File: config.mk
export PLATFORM = ihp-sg13g2
export DESIGN_NAME = key_debounce
export DESIGN_NICKNAME = d
export VERILOG_FILES = /design/src/rtl/key_pkg.sv /design/src/rtl/key_sync.sv /design/src/rtl/key_debounce.sv
export SDC_FILE = /design/constraint.sdc
export NUM_CORES = 1
export LEC_CHECK = 0
export BUFFER_PORTS_ARGS = -buffer_cell sg13g2_buf_2
export CAP_MARGIN = 40
export CORE_AREA = 22 22 142 133
export CTS_BUF_LIST = sg13g2_buf_4 sg13g2_buf_8
export CTS_CLUSTER_DIAMETER = 150
export CTS_CLUSTER_SIZE = 6
export DETAILED_ROUTE_END_ITERATION = 10
export DIE_AREA = 0 0 164 155
export PLACE_DENSITY = 0.74
export SYNTH_ARGS = -nofsm -noshare
export SYNTH_HDL_FRONTEND = slang
export SYNTH_HIERARCHICAL = 1
export SYNTH_SLANG_ARGS = --single-unit
File: constraint.sdc
create_clock -name clk -period 1.25 [get_ports clk]
set_input_delay 0 -clock clk [delete_from_list [all_inputs] [get_ports clk]]
set_output_delay 0 -clock clk [all_outputs]
set_load 0.02 [all_outputs]
File: src/rtl/key_pkg.sv
// key_pkg: shared state encoding and default timing constants for the key debouncer.
package key_pkg;
    typedef enum logic [1:0] {IDLE, PRESS_FILTER, PRESSED, RELEASE_FILTER} key_state_t;
    localparam int DEF_DEBOUNCE_CYCLES = 1000000;
    localparam int DEF_LONG_CYCLES     = 50000000;
endpackage

File: src/rtl/key_sync.sv
// key_sync: STAGES-deep flop chain bringing an asynchronous input into the clk domain.
module key_sync #(
    parameter int   STAGES  = 2,
    parameter logic RST_VAL = 1'b0
) (
    input  logic clk,
    input  logic rst_n,
    input  logic d,
    output logic q
);
    logic [STAGES-1:0] ff;
    always_ff @(posedge clk or negedge rst_n)
        if (!rst_n) ff <= {STAGES{RST_VAL}};
        else        ff <= {ff[STAGES-2:0], d};
    assign q = ff[STAGES-1];
endmodule

File: src/rtl/key_debounce.sv
// key_debounce: synchronizes and debounces a push-button into a level plus press, release and long-press pulses.
module key_debounce import key_pkg::*; #(
    parameter int SYNC_STAGES     = 2,
    parameter int DEBOUNCE_CYCLES = DEF_DEBOUNCE_CYCLES,
    parameter int LONG_CYCLES     = DEF_LONG_CYCLES,
    parameter bit KEY_ACTIVE_LOW  = 1'b1
) (
    input  logic clk,
    input  logic rst_n,
    input  logic key,
    output logic key_level,
    output logic key_press,
    output logic key_release,
    output logic key_long
);
    localparam int DW = $clog2(DEBOUNCE_CYCLES);
    localparam int HW = $clog2(LONG_CYCLES);
    localparam logic [DW-1:0] D_LAST = DW'(DEBOUNCE_CYCLES - 1);
    localparam logic [HW-1:0] H_LAST = HW'(LONG_CYCLES - 1);

    key_state_t    state;
    logic [DW-1:0] dcnt;
    logic [HW-1:0] hcnt;
    logic          long_done;
    logic          key_s;
    logic          ks;

    key_sync #(.STAGES(SYNC_STAGES), .RST_VAL(KEY_ACTIVE_LOW)) u_sync (
        .clk(clk), .rst_n(rst_n), .d(key), .q(key_s)
    );

    assign ks = key_s ^ KEY_ACTIVE_LOW;

    // long_done keeps a saturated hcnt from re-firing key_long across release bounces
    always_ff @(posedge clk or negedge rst_n) begin
        if (!rst_n) begin
            state       <= IDLE;
            dcnt        <= '0;
            hcnt        <= '0;
            long_done   <= 1'b0;
            key_level   <= 1'b0;
            key_press   <= 1'b0;
            key_release <= 1'b0;
            key_long    <= 1'b0;
        end else begin
            key_press   <= 1'b0;
            key_release <= 1'b0;
            key_long    <= 1'b0;
            case (state)
                IDLE:
                    if (ks) begin
                        state <= PRESS_FILTER;
                        dcnt  <= '0;
                    end
                PRESS_FILTER:
                    if (!ks) state <= IDLE;
                    else if (dcnt == D_LAST) begin
                        state     <= PRESSED;
                        hcnt      <= '0;
                        long_done <= 1'b0;
                        key_press <= 1'b1;
                        key_level <= 1'b1;
                    end else dcnt <= dcnt + 1'b1;
                PRESSED:
                    if (!ks) begin
                        state <= RELEASE_FILTER;
                        dcnt  <= '0;
                    end else if (hcnt == H_LAST) begin
                        key_long  <= ~long_done;
                        long_done <= 1'b1;
                    end else hcnt <= hcnt + 1'b1;
                RELEASE_FILTER:
                    if (ks) state <= PRESSED;
                    else if (dcnt == D_LAST) begin
                        state       <= IDLE;
                        key_release <= 1'b1;
                        key_level   <= 1'b0;
                    end else dcnt <= dcnt + 1'b1;
                default: begin
                    state     <= IDLE;
                    key_level <= 1'b0;
                end
            endcase
        end
    end
endmodule

==> results.py, run 1 <==
metrics = {
    "setup_path": {
        "r2r_start": "hcnt[12]",
        "worstSetupPathType": "reg -> reg",
        "critPathRequiredTime_ps": 1370,
        "cp_data_arrival_time_ps": 1370,
        "cp_max_fo": 5,
        "end_kind": "flip-flop",
        "crit_start": "hcnt[12]",
        "critPathLaunchType": "flip-flop",
    },
    "synthesis": {
        "synth_top_cell_area_share_pct": 47.7,
        "synth_area_leader_cell": "dfrbpq_1",
        "ys_top_cells_by_count": "55 x dfrbpq_1, 33 x nand3_1, 30 x nor2_1, 25 x inv_1, 22 x nand4_1",
        "avgSynthCellArea_um2": 16.0,
        "synth_most_common_cell": "dfrbpq_1",
        "syn_area_mm2": 0.00565,
        "netlist_top_cells_area": "dfrbpq_1 48%, nand3_1 5.3%, nand4_1 4.2%",
        "synth_seq_area_share_pct": 47.7,
        "ys_types": 32,
        "synth-seq-cells": 55,
        "syn_nets": 356,
        "synth_comb_area_leader": "simple AND/OR/NAND/NOR gates",
        "synth_compound_area_share_pct": 7.87,
        "ys.warnings.count": 4,
        "synth_mux_area_share_pct": 2.25,
        "syn_inst": 353,
        "ys.flop_type": "dfrbpq_1",
        "synth_xor_area_share_pct": 4.37,
        "synth-simple-area-share_pct": 32.3,
    },
    "sta": {
        "finalSetupViolations": 1,
        "grt_setup_unrepaired": "true",
        "hold_viol_final": 0,
        "tightest_slew_ps": 220,
        "fin_worst_skew_ps": 8.72,
        "finalMaxSlewViolations": 0,
        "period_needed_ps": 1250,
        "clock.fmax_mhz": 799,
        "final.setup.tns_ps": -1.23,
        "hold_ws_ps": 151,
        "drv_fanout": 0,
        "max_slew_margin_pct": 91.2,
        "finalWorstSetupSlack_ps": -1.23,
        "min_period_over_period_pct": 100,
    },
    "cts": {
        "clock_sinks": 55,
        "cts_buffers": 9,
        "cts_tree": "built",
        "clkTransAtPathRegs_ps": 50,
        "cts.path.max_buffers": 2,
        "root_buffer": "buf_4",
        "clk_latency_ps": 230,
        "htreeDepth": 3,
    },
    "min_path": {
        "hold_class": "in -> async",
    },
    "global_route": {
        "antenna_found_initial": 0,
        "grt_start_max_net_pins": 9,
        "grt.overflow.total": 0,
        "grt_use_total_pct": 5.30,
        "grt_pass1_vias": 2757,
        "grt_first_pass_wirelength_um": 15900,
    },
    "routing": {
        "wl_per_cell_um": 21.8,
        "dr_total_vias": 2890,
        "wl_metal4_um": 333,
        "drc": 0,
        "first_iter_violations": 177,
        "dr.pass1.iters": 4,
        "routed_via_density": 6.28,
        "wl_metal3_um": 4360,
        "metal2_length_um": 5320,
        "finalWirelength_um": 10000,
        "antenna_left": 0,
    },
    "power_and_ir_drop": {
        "vdd_drop_max_v": 0.00427,
        "p_int_mw": 2.72,
        "comb_power_share_pct": 4.2,
        "p_clk_share_pct": 20.2,
        "power.density_mw_per_mm2": 475,
        "seqPwrFrac_pct": 75.6,
        "sw_frac_of_total_pct": 14.6,
        "p_sw_uw": 465,
        "power.leakage_nw": 432,
    },
    "floorplan": {
        "chipHeight_um": 155,
        "n_tap_cell": 0,
        "io_pins": 7,
        "dieWidth_um": 164,
        "rows": 29,
        "die_area_mm2": 0.0254,
        "core-area_mm2": 0.0131,
        "start_util_pct": 43.1,
    },
    "outcome": {
        "status": "complete, but fails checks",
        "failed_checks": "negative setup slack",
    },
    "finish": {
        "nFillCells": 739,
        "drive_above_1_share_pct": 15.9,
        "num_antenna_cells": 0,
        "nNetsFinal": 464,
        "areaGrowthSynthToFinish_pct": 18.6,
        "stdcell_area_mm2": 0.00670,
    },
    "placement": {
        "globalplace.congestion": 0.463,
        "port-buffer-count": 6,
        "placed_area_mm2": 0.00614,
        "pre_cts_ws_ps": -49.8,
        "hpwl_um": 7140,
    },
    "run": {
        "drv_cap": 0,
    },
}
[power groups by stage]
stage | logic [mW] | registers, mW | clock network (mW)
after floorplan | 0.0393 | 2.45 | 0
after global placement | 0.102 | 2.44 | 0
after detailed placement | 0.106 | 2.44 | 0
after CTS | 0.110 | 2.41 | 0.670
after global routing | 0.148 | 2.40 | 0.720
final | 0.133 | 2.41 | 0.644
[layout by cell type (no fill, tap or decap), types with 16 or more instances in the layout]
master     n
buf_1     79
dfrbpq_1  48
nand3_1   33
nor2_1    27
inv_1     26
buf_2     25
nand4_1   22
and2_1    19
nand2_1   17
buf_4     17
nand2b_1  16
[timing repair]
action,4_1_cts,5_1_grt
pin swaps,3,28
gates resized for setup,4,26
endpoints found under the setup margin,19,45
setup buffers,7,30
endpoints found under the hold margin,1,0
hold buffers,1,0
[flip-flops by register name (all words and copies together) (netlist names), 2 cells and up]
name and flops:
hcnt 26, dcnt 20, state 2, u_sync/ff 2
[critical path: stages (launching register included)]
cell and delay (ps):
dfrbpq_1 190, nand4_1 140, buf_4 120, nor4_2 100, nand3_1 140, buf_4 120, buf_1 80, a221oi_1 160
nand2b_1 110
[path summary, 6_finish.rpt]
| check | end | slack [ps] | cells past startpoint |
|---|---|---|---|
| worst max-delay path | hcnt[18] | -1 | 8 |
| worst min-delay path | hcnt[6] | 150 | 2 |
| worst max register to register | hcnt[18] | -1 | 8 |
| worst min register to register | u_sync/ff[1] | 190 | 0 |
| max in group asynchronous | hcnt[15] | 830 | 3 |
| min in group clk | u_sync/ff[1] | 190 | 0 |
[cell families after synthesis]
group                  count (synthesis)
buffers and inverters                 45
multiplexers                           7
flip-flops                            55
XOR/XNOR                              17
AO/OA/AOI/OAI                         41
AND/OR/NAND/NOR                      188
[layout make-up]
type | count | area, um2 | share of cell area (%)
multi-input combinational | 253 | 2730 | 40.7
inverter | 27 | 151 | 2.25
clock inverter | 1 | 5.44 | 0.0812
timing repair buffer | 115 | 980 | 14.6
sequential | 55 | 2710 | 40.4
clock buffer | 9 | 131 | 1.95
[layer usage]
layer | GRT usage (%) | share of wire, % | vias to the layer above
Metal2 | 13.6 | 53 | 1311
Metal3 | 8.22 | 44 | 71
Metal5 | 0 | 0 | -
Metal1 | - | - | 1508
Metal4 | 0 | 3.3 | 0
[stage by stage]
stage	power [mW]	util (%)	std cells
finish	3.18	51.2	460
global route	3.27	51.2	460
CTS	3.19	48.7	432
detailed placement	2.55	46.9	414
global placement	2.54	46.9	414
floorplan	2.49	-	353
Power figures use the tool's default switching activity.
==> run 2: changes to the inputs <==
--- a/config.mk
+++ b/config.mk
@@ -7,13 +7,15 @@
 export LEC_CHECK = 0
 export BUFFER_PORTS_ARGS = -buffer_cell sg13g2_buf_2
 export CAP_MARGIN = 40
-export CORE_AREA = 22 22 142 133
+export CELL_PAD_IN_SITES_DETAIL_PLACEMENT = 0
+export CELL_PAD_IN_SITES_GLOBAL_PLACEMENT = 2
+export CORE_AREA = 22 22 150 141
 export CTS_BUF_LIST = sg13g2_buf_4 sg13g2_buf_8
 export CTS_CLUSTER_DIAMETER = 150
 export CTS_CLUSTER_SIZE = 6
 export DETAILED_ROUTE_END_ITERATION = 10
-export DIE_AREA = 0 0 164 155
-export PLACE_DENSITY = 0.74
+export DIE_AREA = 0 0 172 163
+export PLACE_DENSITY = 0.89
 export SYNTH_ARGS = -nofsm -noshare
 export SYNTH_HDL_FRONTEND = slang
 export SYNTH_HIERARCHICAL = 1
==> run 2 against run 1 <==
The run now ends clean. Clock-buffer cell count is the same. First-iteration DRC count shrank 20%. Largest power group unchanged. Critical path type unchanged. Setup slack improved by 32 ps. Wire length rose by 0.73%.
==> results.py, run 2 (same netlist as run 1, synthesis figures left out) <==
metrics = {
    "placement": {
        "globalplace.congestion": 0.459,
        "placed_area_mm2": 0.00615,
        "dp_cells": 415,
        "pre_cts_ws_ps": -58.7,
        "hpwl_um": 7240,
        "port-buffer-count": 6,
    },
    "finish": {
        "drive_above_1_share_pct": 16.8,
        "top_regs": "hcnt x26, dcnt x20",
        "nNetsFinal": 457,
        "largest_reg_flops": 26,
        "stdcell_area_mm2": 0.00674,
        "num_antenna_cells": 0,
        "regMostFlops": "hcnt",
        "areaGrowthSynthToFinish_pct": 19.2,
        "mostFrequentLayoutCell": "buf_1",
        "final_util_pct": 45.0,
        "nFillCells": 915,
        "finalNonFillerCells": 453,
        "final_cell_mix": "68 x buf_1, 51 x dfrbpq_1, 33 x nand3_1, 27 x nor2_1, 26 x inv_1",
    },
    "sta": {
        "tightest_slew_ps": 223,
        "hold_viol_final": 0,
        "max_slew_margin_pct": 91.1,
        "clock.fmax_mhz": 820,
        "finalMaxSlewViolations": 0,
        "period_needed_ps": 1220,
        "fin_worst_skew_ps": 11.0,
        "drv_fanout": 0,
        "grt_setup_unrepaired": "true",
        "finalSetupViolations": 0,
        "hold_ws_ps": 205,
        "min_period_over_period_pct": 97.6,
        "finalWorstSetupSlack_ps": 30.4,
        "final.setup.tns_ps": 0,
    },
    "routing": {
        "drc": 0,
        "wl_per_cell_um": 22.3,
        "routed_via_density": 6.26,
        "dr_total_vias": 2835,
        "dr.pass1.iters": 4,
        "finalWirelength_um": 10100,
        "antenna_left": 0,
        "first_iter_violations": 142,
    },
    "power_and_ir_drop": {
        "p_int_mw": 2.71,
        "sw_frac_of_total_pct": 14.7,
        "comb_power_share_pct": 3.5,
        "seqPwrFrac_pct": 75.8,
        "power.leakage_nw": 541,
        "vdd_drop_max_v": 0.00799,
        "p_clk_share_pct": 20.7,
        "p_sw_uw": 468,
        "power.density_mw_per_mm2": 471,
        "power.total_mw": 3.17,
    },
    "floorplan": {
        "n_tap_cell": 0,
        "chipHeight_um": 163,
        "die_area_mm2": 0.0280,
        "start_util_pct": 37.8,
        "rows": 31,
        "dieWidth_um": 172,
        "core-area_mm2": 0.0150,
        "io_pins": 7,
    },
    "cts": {
        "cts_buffers": 9,
        "clock_sinks": 55,
        "htreeDepth": 3,
        "cts_tree": "built",
        "cts.path.max_buffers": 2,
        "root_buffer": "buf_4",
        "clk_latency_ps": 250,
        "clkTransAtPathRegs_ps": 60,
    },
    "setup_path": {
        "critPathRequiredTime_ps": 1370,
        "cp_data_arrival_time_ps": 1340,
        "cp_max_fo": 4,
        "end_kind": "flip-flop",
        "critPathLaunchType": "flip-flop",
        "worstSetupPathType": "reg -> reg",
    },
    "global_route": {
        "grt.overflow.total": 0,
        "grt_pass1_vias": 2862,
        "grt_first_pass_wirelength_um": 16100,
        "grt_start_max_net_pins": 9,
        "antenna_found_initial": 0,
        "grt_use_total_pct": 4.94,
    },
    "run": {
        "drv_cap": 0,
    },
    "min_path": {
        "hold_class": "reg -> reg",
    },
    "outcome": {
        "status": "complete, no violations",
    },
}
## run 2: cell types whose count changed in the layout (fill, tap and decap cells not counted), sizes merged
cell,change
dlygate4sd3,+1
buf,-8
## run 2: per-layer routing
metal   wire length (um)  track usage [%]  vias up
Metal4               275                0        0
Metal1                 -                -     1491
Metal5                 0                0        -
Metal3              4540             8.23       57
Metal2              5280             11.9     1287
## run 2: power groups by stage
stage,registers [mW],clock network (mW),logic [mW]
floorplan,2.45,0,0.0393
global placement,2.44,0,0.104
detailed placement,2.44,0,0.107
CTS,2.41,0.673,0.111
global route,2.41,0.724,0.126
finish,2.41,0.656,0.112
## run 2: path summary, 6_finish.rpt
| kind | startpoint | endpoint | slack (ps) | cells after the start |
|---|---|---|---|---|
| setup / recovery | dcnt[5] | dcnt[14] | 30 | 8 |
| hold reg to reg | u_sync/ff[0] | u_sync/ff[1] | 200 | 0 |
| max in group asynchronous | rst_n | hcnt[14] | 440 | 4 |
| min in group asynchronous | rst_n | dcnt[8] | 350 | 2 |
| setup reg to reg | dcnt[5] | dcnt[14] | 30 | 8 |
| hold / removal | u_sync/ff[0] | u_sync/ff[1] | 200 | 0 |
## run 2: critical path, stage by stage, from the launching register on
cell      delay, ps
dfrbpq_2        200
nand3_1         150
buf_2           130
nor3_2          160
buf_2           120
buf_1            70
nand3_1          80
xor2_1          110
nor2_1           60
## run 2: timing repair
action / in CTS / in global routing
hold endpoints to repair: 4 / 0
pin swaps: 5 / 26
hold buffers: 2 / 0
resized for setup: 13 / 31
endpoints found under the setup margin: 29 / 42
gates cloned: 0 / 0
setup buffers: 7 / 20
## run 2: cell type report
class / instances / area [um2] / share of cell area, %
Multi-Input combinational cell: 253 / 2750 / 40.8
Clock buffer: 9 / 131 / 1.94
Clock inverter: 1 / 5.44 / 0.0808
Timing Repair Buffer: 108 / 1000 / 14.9
Sequential cell: 55 / 2700 / 40.1
Inverter: 27 / 151 / 2.24
==> run 3: changes to the inputs <==
--- a/config.mk
+++ b/config.mk
@@ -9,13 +9,12 @@
 export CAP_MARGIN = 40
 export CELL_PAD_IN_SITES_DETAIL_PLACEMENT = 0
 export CELL_PAD_IN_SITES_GLOBAL_PLACEMENT = 2
-export CORE_AREA = 22 22 150 141
-export CTS_BUF_LIST = sg13g2_buf_4 sg13g2_buf_8
+export CORE_AREA = 22 22 152 142
 export CTS_CLUSTER_DIAMETER = 150
 export CTS_CLUSTER_SIZE = 6
 export DETAILED_ROUTE_END_ITERATION = 10
-export DIE_AREA = 0 0 172 163
-export PLACE_DENSITY = 0.89
+export DIE_AREA = 0 0 174 164
+export PLACE_DENSITY = 0.87
 export SYNTH_ARGS = -nofsm -noshare
 export SYNTH_HDL_FRONTEND = slang
 export SYNTH_HIERARCHICAL = 1
==> run 3 against run 2 <==
Global-route usage fell by 0.097 points. Largest cell class unchanged. Highest routed layer unchanged. Critical path type unchanged. Critical endpoint is now hcnt[18]. Critical path depth fell by 1. Die area rose by 1.8%.
==> results.py, run 3 (same netlist as run 1, synthesis figures left out) <==
metrics = {
    "cts": {
        "clock_sinks": 55,
        "clkTransAtPathRegs_ps": 50,
        "cts_buffers": 9,
        "htreeDepth": 3,
        "clk_latency_ps": 230,
        "cts_tree": "built",
        "cts.path.max_buffers": 2,
        "root_buffer": "buf_4",
    },
    "global_route": {
        "grt_start_max_net_pins": 9,
        "antenna_found_initial": 0,
        "grt_first_pass_wirelength_um": 16200,
        "grt_use_total_pct": 4.84,
        "grt.overflow.total": 0,
        "grt_pass1_vias": 2833,
    },
    "finish": {
        "final-seq-area_mm2": 0.00271,
        "mostFrequentLayoutCell": "buf_1",
        "finalNonFillerCells": 472,
        "areaGrowthSynthToFinish_pct": 22.4,
        "top_regs": "hcnt x26, dcnt x20",
        "multi_input_area_mm2": 0.00275,
        "num_antenna_cells": 0,
        "final_cell_mix": "85 x buf_1, 46 x dfrbpq_1, 33 x nand3_1, 28 x nor2_1, 27 x buf_2",
        "nFillCells": 924,
        "regMostFlops": "hcnt",
        "drive_above_1_share_pct": 17.6,
        "nNetsFinal": 476,
        "largest_reg_flops": 26,
    },
    "run": {
        "drv_cap": 0,
    },
    "setup_path": {
        "crit_chain": "nand4_1, or4_1, buf_8, buf_1, nor4_2, a221oi_1, nand2b_1",
        "slowest_delay_ps": 240,
        "reg2reg_slack_ps": 10,
        "cp_max_fo": 6,
        "critPathRequiredTime_ps": 1370,
        "r2r_cells": 7,
        "critPathLaunchType": "flip-flop",
        "r2r_start": "hcnt[0]",
        "cp_data_arrival_time_ps": 1360,
        "worstSetupPathType": "reg -> reg",
        "crit-reg2reg-capture": "hcnt[18]",
        "crit_slowest_cell": "or4_1",
        "end_kind": "flip-flop",
    },
    "min_path": {
        "hold_start": "u_sync/ff[0]",
        "whs_endpoint": "u_sync/ff[1]",
        "hold_class": "reg -> reg",
        "min_path_cells": 0,
    },
    "routing": {
        "dr.pass1.iters": 4,
        "wl_per_cell_um": 21.8,
        "antenna_left": 0,
        "routed_via_density": 6.10,
        "drc": 0,
        "dr_total_vias": 2881,
        "finalWirelength_um": 10300,
        "first_iter_violations": 120,
    },
    "sta": {
        "hold_ws_ps": 204,
        "fin_worst_skew_ps": 4.63,
        "min_period_over_period_pct": 98.9,
        "tightest_slew_ps": 252,
        "clock.fmax_mhz": 809,
        "max_slew_margin_pct": 90.0,
        "final.setup.tns_ps": 0,
        "finalMaxSlewViolations": 0,
        "drv_fanout": 0,
        "period_needed_ps": 1240,
        "grt_setup_unrepaired": "true",
        "finalSetupViolations": 0,
        "hold_viol_final": 0,
    },
    "floorplan": {
        "n_tap_cell": 0,
        "dieWidth_um": 174,
        "chipHeight_um": 164,
        "start_util_pct": 37.2,
        "rows": 31,
        "die_area_mm2": 0.0285,
        "io_pins": 7,
        "core-area_mm2": 0.0152,
    },
    "power_and_ir_drop": {
        "p_int_mw": 2.71,
        "p_sw_uw": 453,
        "comb_power_share_pct": 3.6,
        "seqPwrFrac_pct": 76.2,
        "p_clk_share_pct": 20.2,
        "power.total_mw": 3.16,
        "vdd_drop_max_v": 0.00428,
        "power.density_mw_per_mm2": 457,
        "power.leakage_nw": 548,
        "sw_frac_of_total_pct": 14.3,
    },
    "outcome": {
        "status": "complete, no violations",
    },
    "placement": {
        "dp_cells": 422,
        "hpwl_um": 7530,
        "port-buffer-count": 6,
        "globalplace.congestion": 0.472,
    },
}
[run 3: worst max-delay path: cells and delay by family, from the launching register on]
| kind | cells | cell delay (ps) |
|---|---|---|
| buffers and inverters | 2 | 180 |
| AND/OR/NAND/NOR | 4 | 650 |
| AO/OA/AOI/OAI | 1 | 100 |
| flip-flops | 1 | 190 |
[run 3: metal layers]
layer	vias up	wire length (um)	track usage, %
Metal5	-	0	0
Metal4	0	213	0
Metal3	48	4630	8.07
Metal2	1304	5460	11.8
Metal1	1529	-	-
[run 3: power by group through the flow]
stage,clock (mW),sequential [mW],combinational (mW)
6_report,0.639,2.41,0.114
5_1_grt,0.726,2.41,0.129
4_1_cts,0.666,2.41,0.114
3_5_place_dp,0,2.44,0.110
3_3_place_gp,0,2.44,0.106
2_1_floorplan,0,2.45,0.0393
[run 3: repair_timing]
action | 4_1_cts | 5_1_grt
endpoints found under the setup margin | 31 | 41
hold buffers | 2 | 0
setup buffers | 5 | 35
hold endpoints to repair | 3 | 0
pin swaps | 6 | 38
gates resized for setup | 4 | 44
[run 3: final cells by class]
class / instances / area share [%]
Clock buffer: 9 / 1.89
Clock inverter: 1 / 0.0787
Inverter: 27 / 2.23
Multi-Input combinational cell: 253 / 39.8
Sequential cell: 55 / 39.2
Timing Repair Buffer: 127 / 16.8
[run 3: through the flow]
step           setup slack, ps  utilization, %  area, um2
3_3_place_gp             -29.9            40.9       6220
2_1_floorplan             53.9               -       5650
5_1_grt                  -70.1            45.6       6920
4_1_cts                  -11.6            42.5       6450
6_report                  13.2            45.6       6920
3_5_place_dp             -91.2            40.9       6220
[run 3: how the worst max path moves through the flow]
stage / end / from / depth (start not counted) / slack [ps]
floorplan: dcnt[17] / state[1] / 6 / 50
global placement: key_release / dcnt[15] / 7 / -30
detailed placement: hcnt[19] / hcnt[15] / 7 / -90
CTS: hcnt[25] / hcnt[12] / 8 / -10
global route: hcnt[11] / hcnt[12] / 8 / -70
finish: hcnt[18] / hcnt[0] / 7 / 10
